`src/rtl/psram_arbiter_if.sv`:
```
// Client/controller bus for the PSRAM arbiter: per-channel request strobes,
// status pulses and the single controller-side strobe/busy handshake.
interface psram_arbiter_if #(
    parameter int NCH = 3,
    parameter int AW  = 22,
    parameter int DW  = 16
);
    logic [NCH-1:0]    ch_read;
    logic [NCH-1:0]    ch_write;
    logic [NCH*AW-1:0] ch_addr;
    logic [NCH*DW-1:0] ch_din;
    logic [NCH-1:0]    ch_busy;
    logic [NCH-1:0]    ch_done;
    logic [NCH-1:0]    ch_err;
    logic [DW-1:0]     ch_dout;
    logic              mem_read;
    logic              mem_write;
    logic [AW-1:0]     mem_addr;
    logic [DW-1:0]     mem_din;
    logic [DW-1:0]     mem_dout;
    logic              mem_busy;

    // arbiter side
    modport slave (
        input  ch_read, ch_write, ch_addr, ch_din, mem_dout, mem_busy,
        output ch_busy, ch_done, ch_err, ch_dout, mem_read, mem_write, mem_addr, mem_din
    );

    // clients + controller side
    modport master (
        output ch_read, ch_write, ch_addr, ch_din, mem_dout, mem_busy,
        input  ch_busy, ch_done, ch_err, ch_dout, mem_read, mem_write, mem_addr, mem_din
    );
endinterface

```
`src/rtl/psram_arbiter.sv`:
```
// N-channel PSRAM request arbiter: one latched request slot per channel, a single
// grant FSM driving the controller strobe, with a watchdog on busy never rising.
module psram_arbiter_slot #(
    parameter int AW = 22,
    parameter int DW = 16
) (
    input  logic          clk64,
    input  logic          resetn,
    input  logic          rd,
    input  logic          wr,
    input  logic [AW-1:0] addr,
    input  logic [DW-1:0] din,
    input  logic          clr,
    output logic          busy,
    output logic          op_rd,
    output logic [AW-1:0] addr_q,
    output logic [DW-1:0] din_q
);
    // clr only arrives while busy, so it can never collide with a capture
    always_ff @(posedge clk64 or negedge resetn) begin
        if (!resetn) begin
            busy   <= 1'b0;
            op_rd  <= 1'b0;
            addr_q <= '0;
            din_q  <= '0;
        end else if (!busy && (rd || wr)) begin
            busy   <= 1'b1;
            op_rd  <= rd;
            addr_q <= addr;
            din_q  <= din;
        end else if (clr) begin
            busy   <= 1'b0;
        end
    end
endmodule

module psram_arbiter #(
    parameter int NCH     = 3,
    parameter int AW      = 22,
    parameter int DW      = 16,
    parameter int RR_MODE = 1,
    parameter int TIMEOUT = 15
) (
    input  logic           clk64,
    input  logic           resetn,
    psram_arbiter_if.slave bus
);
    localparam int GW = (NCH > 1) ? $clog2(NCH) : 1;
    localparam logic [7:0] WD_LAST = 8'(TIMEOUT - 1);

    localparam logic [1:0] S_IDLE  = 2'd0;
    localparam logic [1:0] S_ISSUE = 2'd1;
    localparam logic [1:0] S_WBUSY = 2'd2;
    localparam logic [1:0] S_WDONE = 2'd3;

    logic [1:0]                 state;
    logic [GW-1:0]              gnt;
    logic [GW-1:0]              rr_ptr;
    logic [7:0]                 wd;
    logic                       op_rd;

    logic [NCH-1:0]             slot_busy;
    logic [NCH-1:0]             slot_rd;
    logic [NCH-1:0][AW-1:0]     slot_addr;
    logic [NCH-1:0][DW-1:0]     slot_din;
    logic [NCH-1:0]             gnt_oh;
    logic [NCH-1:0]             slot_clr;

    logic [GW-1:0]              pick;
    logic                       pick_ok;
    logic                       wd_hit;
    logic                       fin_ok;
    logic                       fin;

    genvar i;
    generate
        for (i = 0; i < NCH; i++) begin : g_ch
            assign gnt_oh[i]   = (gnt == GW'(i));
            assign slot_clr[i] = gnt_oh[i] & fin;

            psram_arbiter_slot #(.AW(AW), .DW(DW)) u_slot (
                .clk64  (clk64),
                .resetn (resetn),
                .rd     (bus.ch_read[i]),
                .wr     (bus.ch_write[i]),
                .addr   (bus.ch_addr[i*AW +: AW]),
                .din    (bus.ch_din[i*DW +: DW]),
                .clr    (slot_clr[i]),
                .busy   (slot_busy[i]),
                .op_rd  (slot_rd[i]),
                .addr_q (slot_addr[i]),
                .din_q  (slot_din[i])
            );
        end
    endgenerate

    assign bus.ch_busy = slot_busy;

    // Scan from the highest search offset down so the lowest offset wins last.
    // Only consulted in IDLE, where every busy slot is still waiting.
    always_comb begin
        int idx;
        idx     = 0;
        pick    = '0;
        pick_ok = 1'b0;
        for (int k = NCH - 1; k >= 0; k--) begin
            idx = (RR_MODE != 0) ? ((int'(rr_ptr) + k) % NCH) : k;
            if (slot_busy[idx]) begin
                pick    = GW'(idx);
                pick_ok = 1'b1;
            end
        end
    end

    assign wd_hit = (state == S_WBUSY) && !bus.mem_busy && (wd == WD_LAST);
    assign fin_ok = (state == S_WDONE) && !bus.mem_busy;
    assign fin    = wd_hit || fin_ok;

    always_ff @(posedge clk64 or negedge resetn) begin
        if (!resetn) begin
            state         <= S_IDLE;
            gnt           <= '0;
            rr_ptr        <= '0;
            wd            <= '0;
            op_rd         <= 1'b0;
            bus.mem_read  <= 1'b0;
            bus.mem_write <= 1'b0;
            bus.mem_addr  <= '0;
            bus.mem_din   <= '0;
            bus.ch_done   <= '0;
            bus.ch_err    <= '0;
            bus.ch_dout   <= '0;
        end else begin
            bus.mem_read  <= 1'b0;
            bus.mem_write <= 1'b0;
            bus.ch_done   <= '0;
            bus.ch_err    <= '0;
            case (state)
                S_IDLE: begin
                    if (pick_ok) begin
                        gnt          <= pick;
                        rr_ptr       <= (pick == GW'(NCH - 1)) ? '0 : pick + 1'b1;
                        op_rd        <= slot_rd[pick];
                        bus.mem_addr <= slot_addr[pick];
                        bus.mem_din  <= slot_din[pick];
                        state        <= S_ISSUE;
                    end
                end
                S_ISSUE: begin
                    bus.mem_read  <= op_rd;
                    bus.mem_write <= !op_rd;
                    wd            <= '0;
                    state         <= S_WBUSY;
                end
                S_WBUSY: begin
                    // busy left high from earlier is taken as the acknowledge
                    if (bus.mem_busy) begin
                        state <= S_WDONE;
                    end else if (wd_hit) begin
                        bus.ch_done <= gnt_oh;
                        bus.ch_err  <= gnt_oh;
                        state       <= S_IDLE;
                    end else begin
                        wd <= wd + 8'd1;
                    end
                end
                S_WDONE: begin
                    if (fin_ok) begin
                        if (op_rd)
                            bus.ch_dout <= bus.mem_dout;
                        bus.ch_done <= gnt_oh;
                        state       <= S_IDLE;
                    end
                end
                default: state <= S_IDLE;
            endcase
        end
    end
endmodule

```
`src/flat_wrapper.sv`:
```
// flat-port wrapper written by rule: the top's interface ports become plain ports
module psram_arbiter_flat 
#(
    parameter int NCH     = 3,
    parameter int AW      = 22,
    parameter int DW      = 16,
    parameter int RR_MODE = 1,
    parameter int TIMEOUT = 15
)
  (clk64, resetn, bus_ch_read, bus_ch_write, bus_ch_addr, bus_ch_din, bus_mem_dout, bus_mem_busy, bus_ch_busy, bus_ch_done, bus_ch_err, bus_ch_dout, bus_mem_read, bus_mem_write, bus_mem_addr, bus_mem_din);
  psram_arbiter_if #(.NCH(NCH), .AW(AW), .DW(DW)) bus_i ();
  input  logic clk64;
  input  logic resetn;
  input wire logic [$bits(bus_i.ch_read)-1:0] bus_ch_read;
  input wire logic [$bits(bus_i.ch_write)-1:0] bus_ch_write;
  input wire logic [$bits(bus_i.ch_addr)-1:0] bus_ch_addr;
  input wire logic [$bits(bus_i.ch_din)-1:0] bus_ch_din;
  input wire logic [$bits(bus_i.mem_dout)-1:0] bus_mem_dout;
  input wire logic [$bits(bus_i.mem_busy)-1:0] bus_mem_busy;
  output wire logic [$bits(bus_i.ch_busy)-1:0] bus_ch_busy;
  output wire logic [$bits(bus_i.ch_done)-1:0] bus_ch_done;
  output wire logic [$bits(bus_i.ch_err)-1:0] bus_ch_err;
  output wire logic [$bits(bus_i.ch_dout)-1:0] bus_ch_dout;
  output wire logic [$bits(bus_i.mem_read)-1:0] bus_mem_read;
  output wire logic [$bits(bus_i.mem_write)-1:0] bus_mem_write;
  output wire logic [$bits(bus_i.mem_addr)-1:0] bus_mem_addr;
  output wire logic [$bits(bus_i.mem_din)-1:0] bus_mem_din;
  assign bus_i.ch_read = bus_ch_read;
  assign bus_i.ch_write = bus_ch_write;
  assign bus_i.ch_addr = bus_ch_addr;
  assign bus_i.ch_din = bus_ch_din;
  assign bus_i.mem_dout = bus_mem_dout;
  assign bus_i.mem_busy = bus_mem_busy;
  assign bus_ch_busy = bus_i.ch_busy;
  assign bus_ch_done = bus_i.ch_done;
  assign bus_ch_err = bus_i.ch_err;
  assign bus_ch_dout = bus_i.ch_dout;
  assign bus_mem_read = bus_i.mem_read;
  assign bus_mem_write = bus_i.mem_write;
  assign bus_mem_addr = bus_i.mem_addr;
  assign bus_mem_din = bus_i.mem_din;
  psram_arbiter #(.NCH(NCH), .AW(AW), .DW(DW), .RR_MODE(RR_MODE), .TIMEOUT(TIMEOUT)) u_core (.clk64(clk64), .resetn(resetn), .bus(bus_i));
endmodule
```
`config.mk`:
```
export PLATFORM = ihp-sg13g2
export DESIGN_NAME = psram_arbiter_flat
export DESIGN_NICKNAME = d
export VERILOG_FILES = /design/src/rtl/psram_arbiter_if.sv /design/src/rtl/psram_arbiter.sv /design/src/flat_wrapper.sv
export SDC_FILE = /design/constraint.sdc
export NUM_CORES = 1
export LEC_CHECK = 0
export BUFFER_PORTS_ARGS = -buffer_cell sg13g2_buf_2
export CAP_MARGIN = 20
export CORE_ASPECT_RATIO = 1.2
export CORE_MARGIN = 22
export CORE_UTILIZATION = 40
export DETAILED_ROUTE_END_ITERATION = 7
export GPL_TIMING_DRIVEN = 0
export SETUP_SLACK_MARGIN = 0.02
export SLEW_MARGIN = 10
export SYNTH_ARGS = -nofsm -noshare
export SYNTH_HDL_FRONTEND = slang
export SYNTH_SLANG_ARGS = --single-unit
```
`constraint.sdc`:
```
create_clock -name clk64 -period 1.4 [get_ports clk64]
set_input_delay 0.35 -clock clk64 [delete_from_list [all_inputs] [get_ports clk64]]
set_output_delay 0.35 -clock clk64 [all_outputs]
set_load 0.1 [all_outputs]
```
==> results.yml, run 1 <==
outcome:
  status: "finished, violations left"
  failed_checks: "max-fanout violations"
setup_path:
  regToRegStartpoint: "u_core.rr_ptr[0]"
  critPathArrivalTime_ns: 1.55
  startpoint_type: "flop"
  crit_chain: "buf_8, nand2b_2, a21oi_2, buf_2, buf_1, mux2_1, a21o_1"
  r2r_setup_slack_ns: 0.11
  crit_path_end_kind: "flop"
  path_class: "flop to flop"
  cp_slowest_cell: "buf_1"
  worstPathMaxFanout: 8
  r2r.worst_path.cells: 7
  cp_slowest_stage_delay_ns: 0.23
  worstPathRequired_ns: 1.66
  reg2reg_to: "u_core.bus.mem_addr[11]"
power:
  power_density_mw_per_mm2: 1330
  max-vdd-ir-drop_uv: 11500
  p_leak_nw: 1360
flow_run:
  cap_violations: 0
synth:
  synth.ff_latch_count: 196
  yosys_warnings: 1
  yosysSeqAreaShare_pct: 59.9
  syn_inst: 688
  avgSynthCellArea_um2: 23.3
  synth_cell_type_count: 30
  syn-num-nets: 827
  netlist_area_mm2: 0.0160
clock_tree:
  clock_latency_ns: 0.37
  clkTransAtPathRegs_ns: 0.03
  cts_buffers: 49
  htreeDepth: 5
  cts_buffer_depth: 3
  root_buffer: "buf_8"
  tritoncts: "built"
  cts_sinks: 196
route:
  drcViolationCount: 0
  routedWlPerCell_um: 36.4
  drt_pass1_iterations: 4
  drt_wl_total_mm: 37.4
  drtIter0Drc: 312
  ant_nets: 0
  dr_total_vias: 6384
  avgViaCountPerCell: 6.22
global_route:
  grt_pass1_vias: 6874
  grt_max_degree: 17
  grt_overflow: 0
  grt_pass1_wl_mm: 53.5
  antenna_found_initial: 0
  grtUsageTotal_pct: 8.25
timing:
  hold_ws_ns: 0.168
  period_share_pct: 92.5
  setup_viol: 0
  finClkSkew_ns: 0.00560
  fin_crit_ns: 1.29
  slew_viol_final: 0
  grt_setup_unrepaired: "no"
  hold_violations: 0
  slew_headroom_pct: 85.3
  fmax_ghz: 0.772
  worst_pin_slew_ns: 0.368
  drv_fanout: 1
worst_hold_path:
  hp-class: "input port to flop"
  hold_start: "bus_ch_addr[33]"
  worstHoldEndpoint: "u_core.g_ch[1].u_slot.addr_q[11]"
  min_delay_path_depth: 2
layout:
  diodes: 0
  fin_cells: 1026
  fin_nets: 1163
  area_growth_pct: 25.6
  multi_input_area_mm2: 0.00559
  utilization_pct: 51.2
  drive_gt1_share_pct: 32.3
  seqCellArea_mm2: 0.00960
  num-fill-cells: 2126
placed_design:
  io_buffers: 203
  gp_congestion: 0.567
  dp_hpwl_mm: 30.1
  placed_cells: 969
floorplan:
  die_width_um: 227
  core_area_mm2: 0.0393
  rows: 57
  tap_cells: 0
  die-area_mm2: 0.0597
  die_y_um: 263
  ios: 204
  start_util_pct: 40.8
worst max-delay path: cells and delay by family (launching register included):
family,cells,cell delay [ns]
buf+inv,3,0.45
compound gates,2,0.24
mux,1,0.22
flops,1,0.20
simple gates,1,0.06
flip-flops by register name, summed over array words and instances (netlist names), 8 cells and up:
register	cells
u_core.g_ch.u_slot.din_q	48
u_core.bus.mem_addr	22
u_core.wd	8
u_core.bus.mem_din	16
u_core.bus.ch_dout	16
u_core.g_ch.u_slot.addr_q	66
cells in the final DEF (no fill, tap or decap), types with 9 or more instances in the layout:
| cell | n |
|---|---|
| nor2_1 | 9 |
| buf_1 | 74 |
| o21ai_1 | 100 |
| buf_8 | 54 |
| a21o_1 | 40 |
| mux2_1 | 173 |
| buf_16 | 16 |
| inv_1 | 13 |
| nand3_1 | 44 |
| buf_2 | 244 |
| dfrbpq_1 | 195 |
kinds of logic after synthesis:
| logic type | after synthesis | share of synthesized area (%) |
|---|---|---|
| AND/OR/NAND/NOR | 92 | 5.38 |
| flip-flops | 196 | 59.9 |
| multiplexers | 174 | 19.7 |
| buffers and inverters | 72 | 5.21 |
| AO/OA/AOI/OAI | 154 | 9.78 |
synthesized netlist by cell type, drive strengths merged:
cell    count  area, µm²
dfrbpq    196       9600
mux2      174       3160
o21ai     100        907
buf        61        773
nand3      44        399
a21o       40        508
inv        11       61.7
a21oi       9       87.1
nor2        9       65.3
nand2       8       58.1
nand2b      7       74.4
nor3        6       61.7
nor2b       4       36.3
a221oi      3       43.5
nand3b      3       38.1
nor4        3       43.5
or2         3       27.2
a22oi       2       21.7
and2        2       18.1
or3         2       25.4
or4         1       14.5
per-stage QoR:
step | instance area [µm²] | setup slack, ns | total power, mW | setup TNS, ns
5_1_grt | 20100 | 0.0282 | 27.8 | 0
3_5_place_dp | 18400 | -0.464 | 21.5 | -21.76
2_1_floorplan | 16000 | 0.307 | 19.0 | 0
6_report | 20100 | 0.105 | 26.7 | 0
4_1_cts | 20100 | 0.0230 | 26.7 | 0
3_3_place_gp | 17900 | -1.60 | 21.1 | -298.50
where the power goes:
group | switching [mW] | total (mW) | internal (mW)
Clock | 1.68 | 5.08 | 3.40
Combinational | 5.58 | 9.59 | 4.01
Sequential | 0.852 | 12.0 | 11.2
Total | 8.12 | 26.7 | 18.6
how the worst max path moves through the flow:
stage                                     startpoint                               to  slack [ns]  cells past startpoint
after floorplan                         bus_mem_busy           u_core.bus.ch_dout[10]        0.31                      5
after global placement                        resetn  u_core.g_ch[2].u_slot.din_q[10]       -1.60                      1
after detailed placement                      resetn  u_core.g_ch[0].u_slot.addr_q[4]       -0.46                      6
after CTS                                     resetn           u_core.bus.mem_addr[4]        0.02                      6
after global routing      u_core.g_ch[0].u_slot.busy  u_core.g_ch[0].u_slot.addr_q[3]        0.03                      7
final                               u_core.rr_ptr[0]          u_core.bus.mem_addr[11]        0.11                      7
final cells by class:
cell class | instances | share of cell area [%]
sequential | 196 | 47.7
multi-input combinational | 420 | 27.8
timing repair buffer | 285 | 12.8
clock buffer | 49 | 7.47
buffer | 61 | 3.84
inverter | 11 | 0.315
clock inverter | 4 | 0.108
per-layer routing:
layer | track usage [%] | routed length [µm] | vias to the layer above
Metal1 | - | - | 3317
Metal2 | 20.9 | 20200 | 2980
Metal3 | 12.8 | 16300 | 87
Metal4 | 0.155 | 868 | 0
Metal5 | 0 | 0 | -
repair_timing:
| item | in CTS | in global routing |
|---|---|---|
| hold buffers | 0 | 0 |
| pin swaps | 1 | 2 |
| setup buffers | 4 | 0 |
| resized for setup | 20 | 19 |
| endpoints found under the setup margin | 81 | 71 |
Power figures use the tool's default switching activity.
==> run 2, diff against run 1 <==
Settings changed: PLACE_DENSITY set to 0.65.
Clock period 1.4 ns to 1.15 ns, I/O delays scaled along.
==> run 2 against run 1 <==
  * The run ends with max-fanout violations, negative setup slack unresolved
  * Largest power group unchanged
  * Critical endpoint is now u_core.bus.mem_din[14]
  * Power up 29%
  * Clock-buffer cell count unchanged
  * Wire length up 1.8%
==> results.yml, run 2 (synthesis gave the netlist of run 1 again) <==
outcome:
  status: "finished, violations left"
  failed_checks: "max-fanout violations, negative setup slack"
placed_design:
  dp_hpwl_mm: 30.1
  gp_congestion: 0.567
  io_buffers: 203
global_route:
  antenna_found_initial: 0
  grt_overflow: 0
  grt_pass1_vias: 6958
  grt_max_degree: 17
  grtUsageTotal_pct: 8.35
  grt_pass1_wl_mm: 54.2
timing:
  fin_crit_ns: 1.16
  hold_violations: 0
  worst_pin_slew_ns: 0.246
  hold_ws_ns: 0.104
  fmax_ghz: 0.864
  drv_fanout: 1
  finClkSkew_ns: 0.00630
  period_share_pct: 101
  setup_ws_ns: -0.00741
  slew_headroom_pct: 90.2
  grt_setup_unrepaired: "yes"
  slew_viol_final: 0
  setup_viol: 7
floorplan:
  die_width_um: 227
  start_util_pct: 40.8
  ios: 204
  die-area_mm2: 0.0597
  tap_cells: 0
  rows: 57
  core_area_mm2: 0.0393
  die_y_um: 263
power:
  p_leak_nw: 1330
  power_mw: 34.4
  power_density_mw_per_mm2: 1620
  max-vdd-ir-drop_uv: 16200
layout:
  drive_gt1_share_pct: 35.8
  area_growth_pct: 32.3
  reg_top3: "u_core.g_ch.u_slot.addr_q: 66 flops, u_core.g_ch.u_slot.din_q: 48 flops, u_core.bus.mem_addr: 22 flops"
  final_common_cell: "buf_2"
  utilization_pct: 53.9
  final_cell_mix: "buf_2 (221), dfrbpq_1 (189), mux2_1 (173)"
  diodes: 0
  fin_nets: 1188
  largest_register_ffs: 66
  regMostFlops: "u_core.g_ch.u_slot.addr_q"
clock_tree:
  htreeDepth: 5
  tritoncts: "built"
  cts_hold_buf: 0
  root_buffer: "buf_8"
  clock_latency_ns: 0.37
  clkTransAtPathRegs_ns: 0.03
  cts_buffers: 49
  cts_sinks: 196
  cts_buffer_depth: 3
setup_path:
  worstPathRequired_ns: 1.40
  cp_slowest_cell: "dfrbpq_2"
  crit_path_frequent_cell: "buf_16"
  crit_path_end_kind: "flop"
  r2r_setup_slack_ns: -0.007
  worstPathMaxFanout: 8
  critPathArrivalTime_ns: 1.41
  startpoint_type: "flop"
  crit_chain: "or2_1, buf_8, a221oi_1, buf_2, buf_8, buf_16, buf_16, buf_16, a21o_1"
  path_class: "flop to flop"
  cp_slowest_stage_delay_ns: 0.20
route:
  drtIter0Drc: 325
  dr_total_vias: 6532
  routedWlPerCell_um: 36.2
  ant_nets: 0
  drcViolationCount: 0
  drt_pass1_iterations: 4
  avgViaCountPerCell: 6.22
  drt_wl_total_mm: 38.1
worst_hold_path:
  hp-class: "input port to flop"
flow_run:
  cap_violations: 0
-- run 2: cell count changes in the layout (fill, tap and decap cells not counted) --
cell / previous run / this run
nor3_2: 1 / 2
dfrbpq_1: 195 / 189
buf_2: 244 / 221
inv_8: 0 / 2
dfrbpq_2: 1 / 7
inv_2: 2 / 1
buf_1: 74 / 63
nor3_1: 5 / 4
inv_4: 0 / 1
buf_16: 16 / 28
inv_1: 13 / 11
buf_4: 7 / 45
buf_8: 54 / 63
-- run 2: path summary, 6_finish.rpt --
| check | end | start | cells past startpoint |
|---|---|---|---|
| hold reg to reg | u_core.g_ch[0].u_slot.addr_q[4] | u_core.g_ch[0].u_slot.addr_q[4] | 1 |
| setup reg to reg | u_core.bus.mem_din[14] | u_core.state[1] | 9 |
| min in group asynchronous | u_core.bus.mem_addr[9] | resetn | 2 |
| setup / recovery | u_core.bus.mem_din[14] | u_core.state[1] | 9 |
| hold / removal | u_core.g_ch[1].u_slot.addr_q[11] | bus_ch_addr[33] | 2 |
| max in group asynchronous | u_core.g_ch[1].u_slot.din_q[0] | resetn | 5 |
-- run 2: repair_timing --
action,in CTS,in global routing
endpoints found under the setup margin,182,189
setup buffers,21,14
resized for setup,130,51
pin swaps,22,21
cloned,0,0
-- run 2: worst max-delay path: cells and delay by family (launching register included) --
kind	cells	cell delay, ns
flops	1	0.20
buf+inv	6	0.51
compound gates	2	0.18
simple gates	1	0.14
-- run 2: routing by layer --
layer	global-route usage, %	wire length [µm]	up-vias	part of all wire [%]
Metal5	0	0	-	0
Metal4	0.169	750	0	2.0
Metal3	13.0	16600	114	44
Metal2	21.2	20700	3067	54
Metal1	-	-	3351	-
-- run 2: power by group --
part,switching [mW],internal (mW),total [mW]
registers,1.07,13.6,14.7
logic,7.10,6.42,13.5
clock network,2.07,4.14,6.21
-- run 2: stage by stage --
| step | cells | area (µm²) | worst slack (ns) | setup TNS [ns] |
|---|---|---|---|---|
| floorplan | 688 | 16000 | 0.120 | 0 |
| global placement | 891 | 17900 | -1.78 | -336.38 |
| detailed placement | 969 | 18400 | -0.651 | -69.65 |
| CTS | 1040 | 20900 | -0.0296 | -0.232 |
| global route | 1051 | 21200 | -0.0703 | -0.631 |
| finish | 1051 | 21200 | -0.00741 | -0.0330 |
-- run 2: area by class of cell --
class	instances	area [µm²]
buffer	58	855
clock buffer	49	1500
clock inverter	4	21.8
fill	2056	18100
inverter	11	92.5
multi-input combinational	420	5600
sequential	196	9610
timing repair buffer	313	3510
==> run 3, diff against run 2 <==
Settings changed: CORE_MARGIN 22 to 35, RECOVER_POWER set to 50.
==> run 3 against run 2 <==
  * The flow still finishes with violations (max-fanout violations, negative setup slack)
  * Sequential share of layout area shrank 0.33 points
  * Combinational power is essentially flat
  * First-iteration DRC count shrank 13%
  * Power grew 0.48%
  * Largest cell class unchanged
  * Non-clock buffer count shrank 1
==> results.yml, run 3 (synthesis gave the netlist of run 1 again) <==
global_route:
  grtUsageTotal_pct: 7.26
  grt_pass1_vias: 7025
  grt_overflow: 0
  grt_pass1_wl_mm: 58.4
  grt_max_degree: 17
  antenna_found_initial: 0
worst_hold_path:
  hp-class: "input port to flop"
  min_delay_path_depth: 2
  hold_start: "bus_ch_addr[34]"
placed_design:
  dp_hpwl_mm: 33.1
  place_ws_ns: -0.634
  gp_congestion: 0.572
  placement.cell_area_mm2: 0.0184
  io_buffers: 203
clock_tree:
  root_buffer: "buf_8"
  cts_hold_buf: 0
  clkTransAtPathRegs_ns: 0.03
  cts_buffers: 49
  cts_buffer_depth: 3
  clock_latency_ns: 0.37
  cts_sinks: 196
  tritoncts: "built"
  htreeDepth: 5
floorplan:
  core_area_mm2: 0.0393
  start_util_pct: 40.8
  rows: 57
  die-area_mm2: 0.0731
  die_width_um: 253
  die_y_um: 289
  tap_cells: 0
  ios: 204
setup_path:
  critPathArrivalTime_ns: 1.46
  crit_path_end_kind: "flop"
  regToRegStartpoint: "u_core.state[0]"
  worstPathMaxFanout: 8
  critPathLaunch: "u_core.state[0]"
  crit_end: "u_core.bus.mem_din[10]"
  r2r.worst_path.cells: 7
  path_class: "flop to flop"
  r2r_setup_slack_ns: -0.05
  startpoint_type: "flop"
  worstPathRequired_ns: 1.41
  reg2reg_to: "u_core.bus.mem_din[10]"
layout:
  final_common_cell: "buf_2"
  final_area_mm2: 0.0213
  seqCellArea_mm2: 0.00961
  final_cell_mix: "buf_2 (208), dfrbpq_1 (191), mux2_1 (173)"
  area_growth_pct: 33.2
  largest_register_ffs: 66
  fin_nets: 1187
  num-fill-cells: 2047
  diodes: 0
  drive_gt1_share_pct: 35.0
  multi_input_area_mm2: 0.00560
  reg_top3: "u_core.g_ch.u_slot.addr_q: 66 flops, u_core.g_ch.u_slot.din_q: 48 flops, u_core.bus.mem_addr: 22 flops"
  regMostFlops: "u_core.g_ch.u_slot.addr_q"
timing:
  period_share_pct: 105
  slew_viol_final: 0
  fmax_ghz: 0.830
  grt_setup_unrepaired: "yes"
  drv_fanout: 1
  hold_violations: 0
  fin_crit_ns: 1.20
  worst_pin_slew_ns: 0.272
  setup_viol: 17
  setup_ws_ns: -0.0547
  slew_headroom_pct: 89.2
  finClkSkew_ns: 0.00541
route:
  ant_nets: 0
  drt_pass1_iterations: 4
  drt_wl_total_mm: 41.1
  avgViaCountPerCell: 6.32
  drtIter0Drc: 284
  drcViolationCount: 0
  dr_total_vias: 6640
  routedWlPerCell_um: 39.1
power:
  p_leak_nw: 1320
  max-vdd-ir-drop_uv: 21100
  power_density_mw_per_mm2: 1620
flow_run:
  cap_violations: 0
outcome:
  status: "finished, violations left"
  failed_checks: "max-fanout violations, negative setup slack"
run 3: cell types whose count changed in the layout (fill, tap and decap cells not counted), sizes merged:
cell / before / now
buf: 420 / 419
run 3: worst min path at each step:
| stage | to | slack [ns] |
|---|---|---|
| floorplan | u_core.bus.mem_write | 0.25 |
| global placement | u_core.bus.ch_err[0] | 0.30 |
| detailed placement | u_core.bus.mem_write | 0.30 |
| CTS | u_core.g_ch[0].u_slot.din_q[4] | 0.07 |
| global route | u_core.g_ch[0].u_slot.din_q[1] | 0.06 |
| finish | u_core.g_ch[1].u_slot.addr_q[12] | 0.10 |
run 3: critical path, stage by stage, from the launching register on:
cell	delay [ns]
dfrbpq_1	0.21
nor2_1	0.09
buf_4	0.14
buf_1	0.14
buf_2	0.18
nand3_1	0.12
o21ai_1	0.12
a21o_1	0.09
run 3: repair_timing:
| action | CTS | global route |
|---|---|---|
| endpoints found under the setup margin | 180 | 192 |
| pin swaps | 22 | 13 |
| gates resized for setup | 129 | 66 |
| setup buffers | 20 | 14 |
run 3: cell type report:
class	instances	share of cell area [%]
flip-flops and latches	196	45.0
multi-input cells	420	26.3
repair buffers	313	17.2
clock buffers	49	7.05
plain buffers	57	3.94
inverters	11	0.442
clock inverters	4	0.102
run 3: metal layers:
layer | vias to the layer above | global-route usage, % | wire length [µm]
Metal5 | - | 0 | 0
Metal4 | 0 | 0 | 1240
Metal3 | 148 | 11.8 | 18500
Metal2 | 3141 | 17.9 | 21400
Metal1 | 3351 | - | -
run 3: report_power, final:
group / total [mW] / internal [mW] / switching [mW]
registers: 14.7 / 13.6 / 1.05
clock network: 6.22 / 4.14 / 2.08
logic: 13.7 / 6.49 / 7.20
run 3: per-stage QoR:
stage	power, mW	util, %	cells	hold slack, ns	TNS, ns
global route	35.9	54.3	1050	0.0633	-4.31
CTS	34.3	53.3	1042	0.0713	-0.365
global placement	25.7	45.5	891	0.299	-338.78
finish	34.6	54.3	1050	0.103	-0.372
detailed placement	26.3	46.9	970	0.300	-61.36
floorplan	23.1	-	688	0.247	0
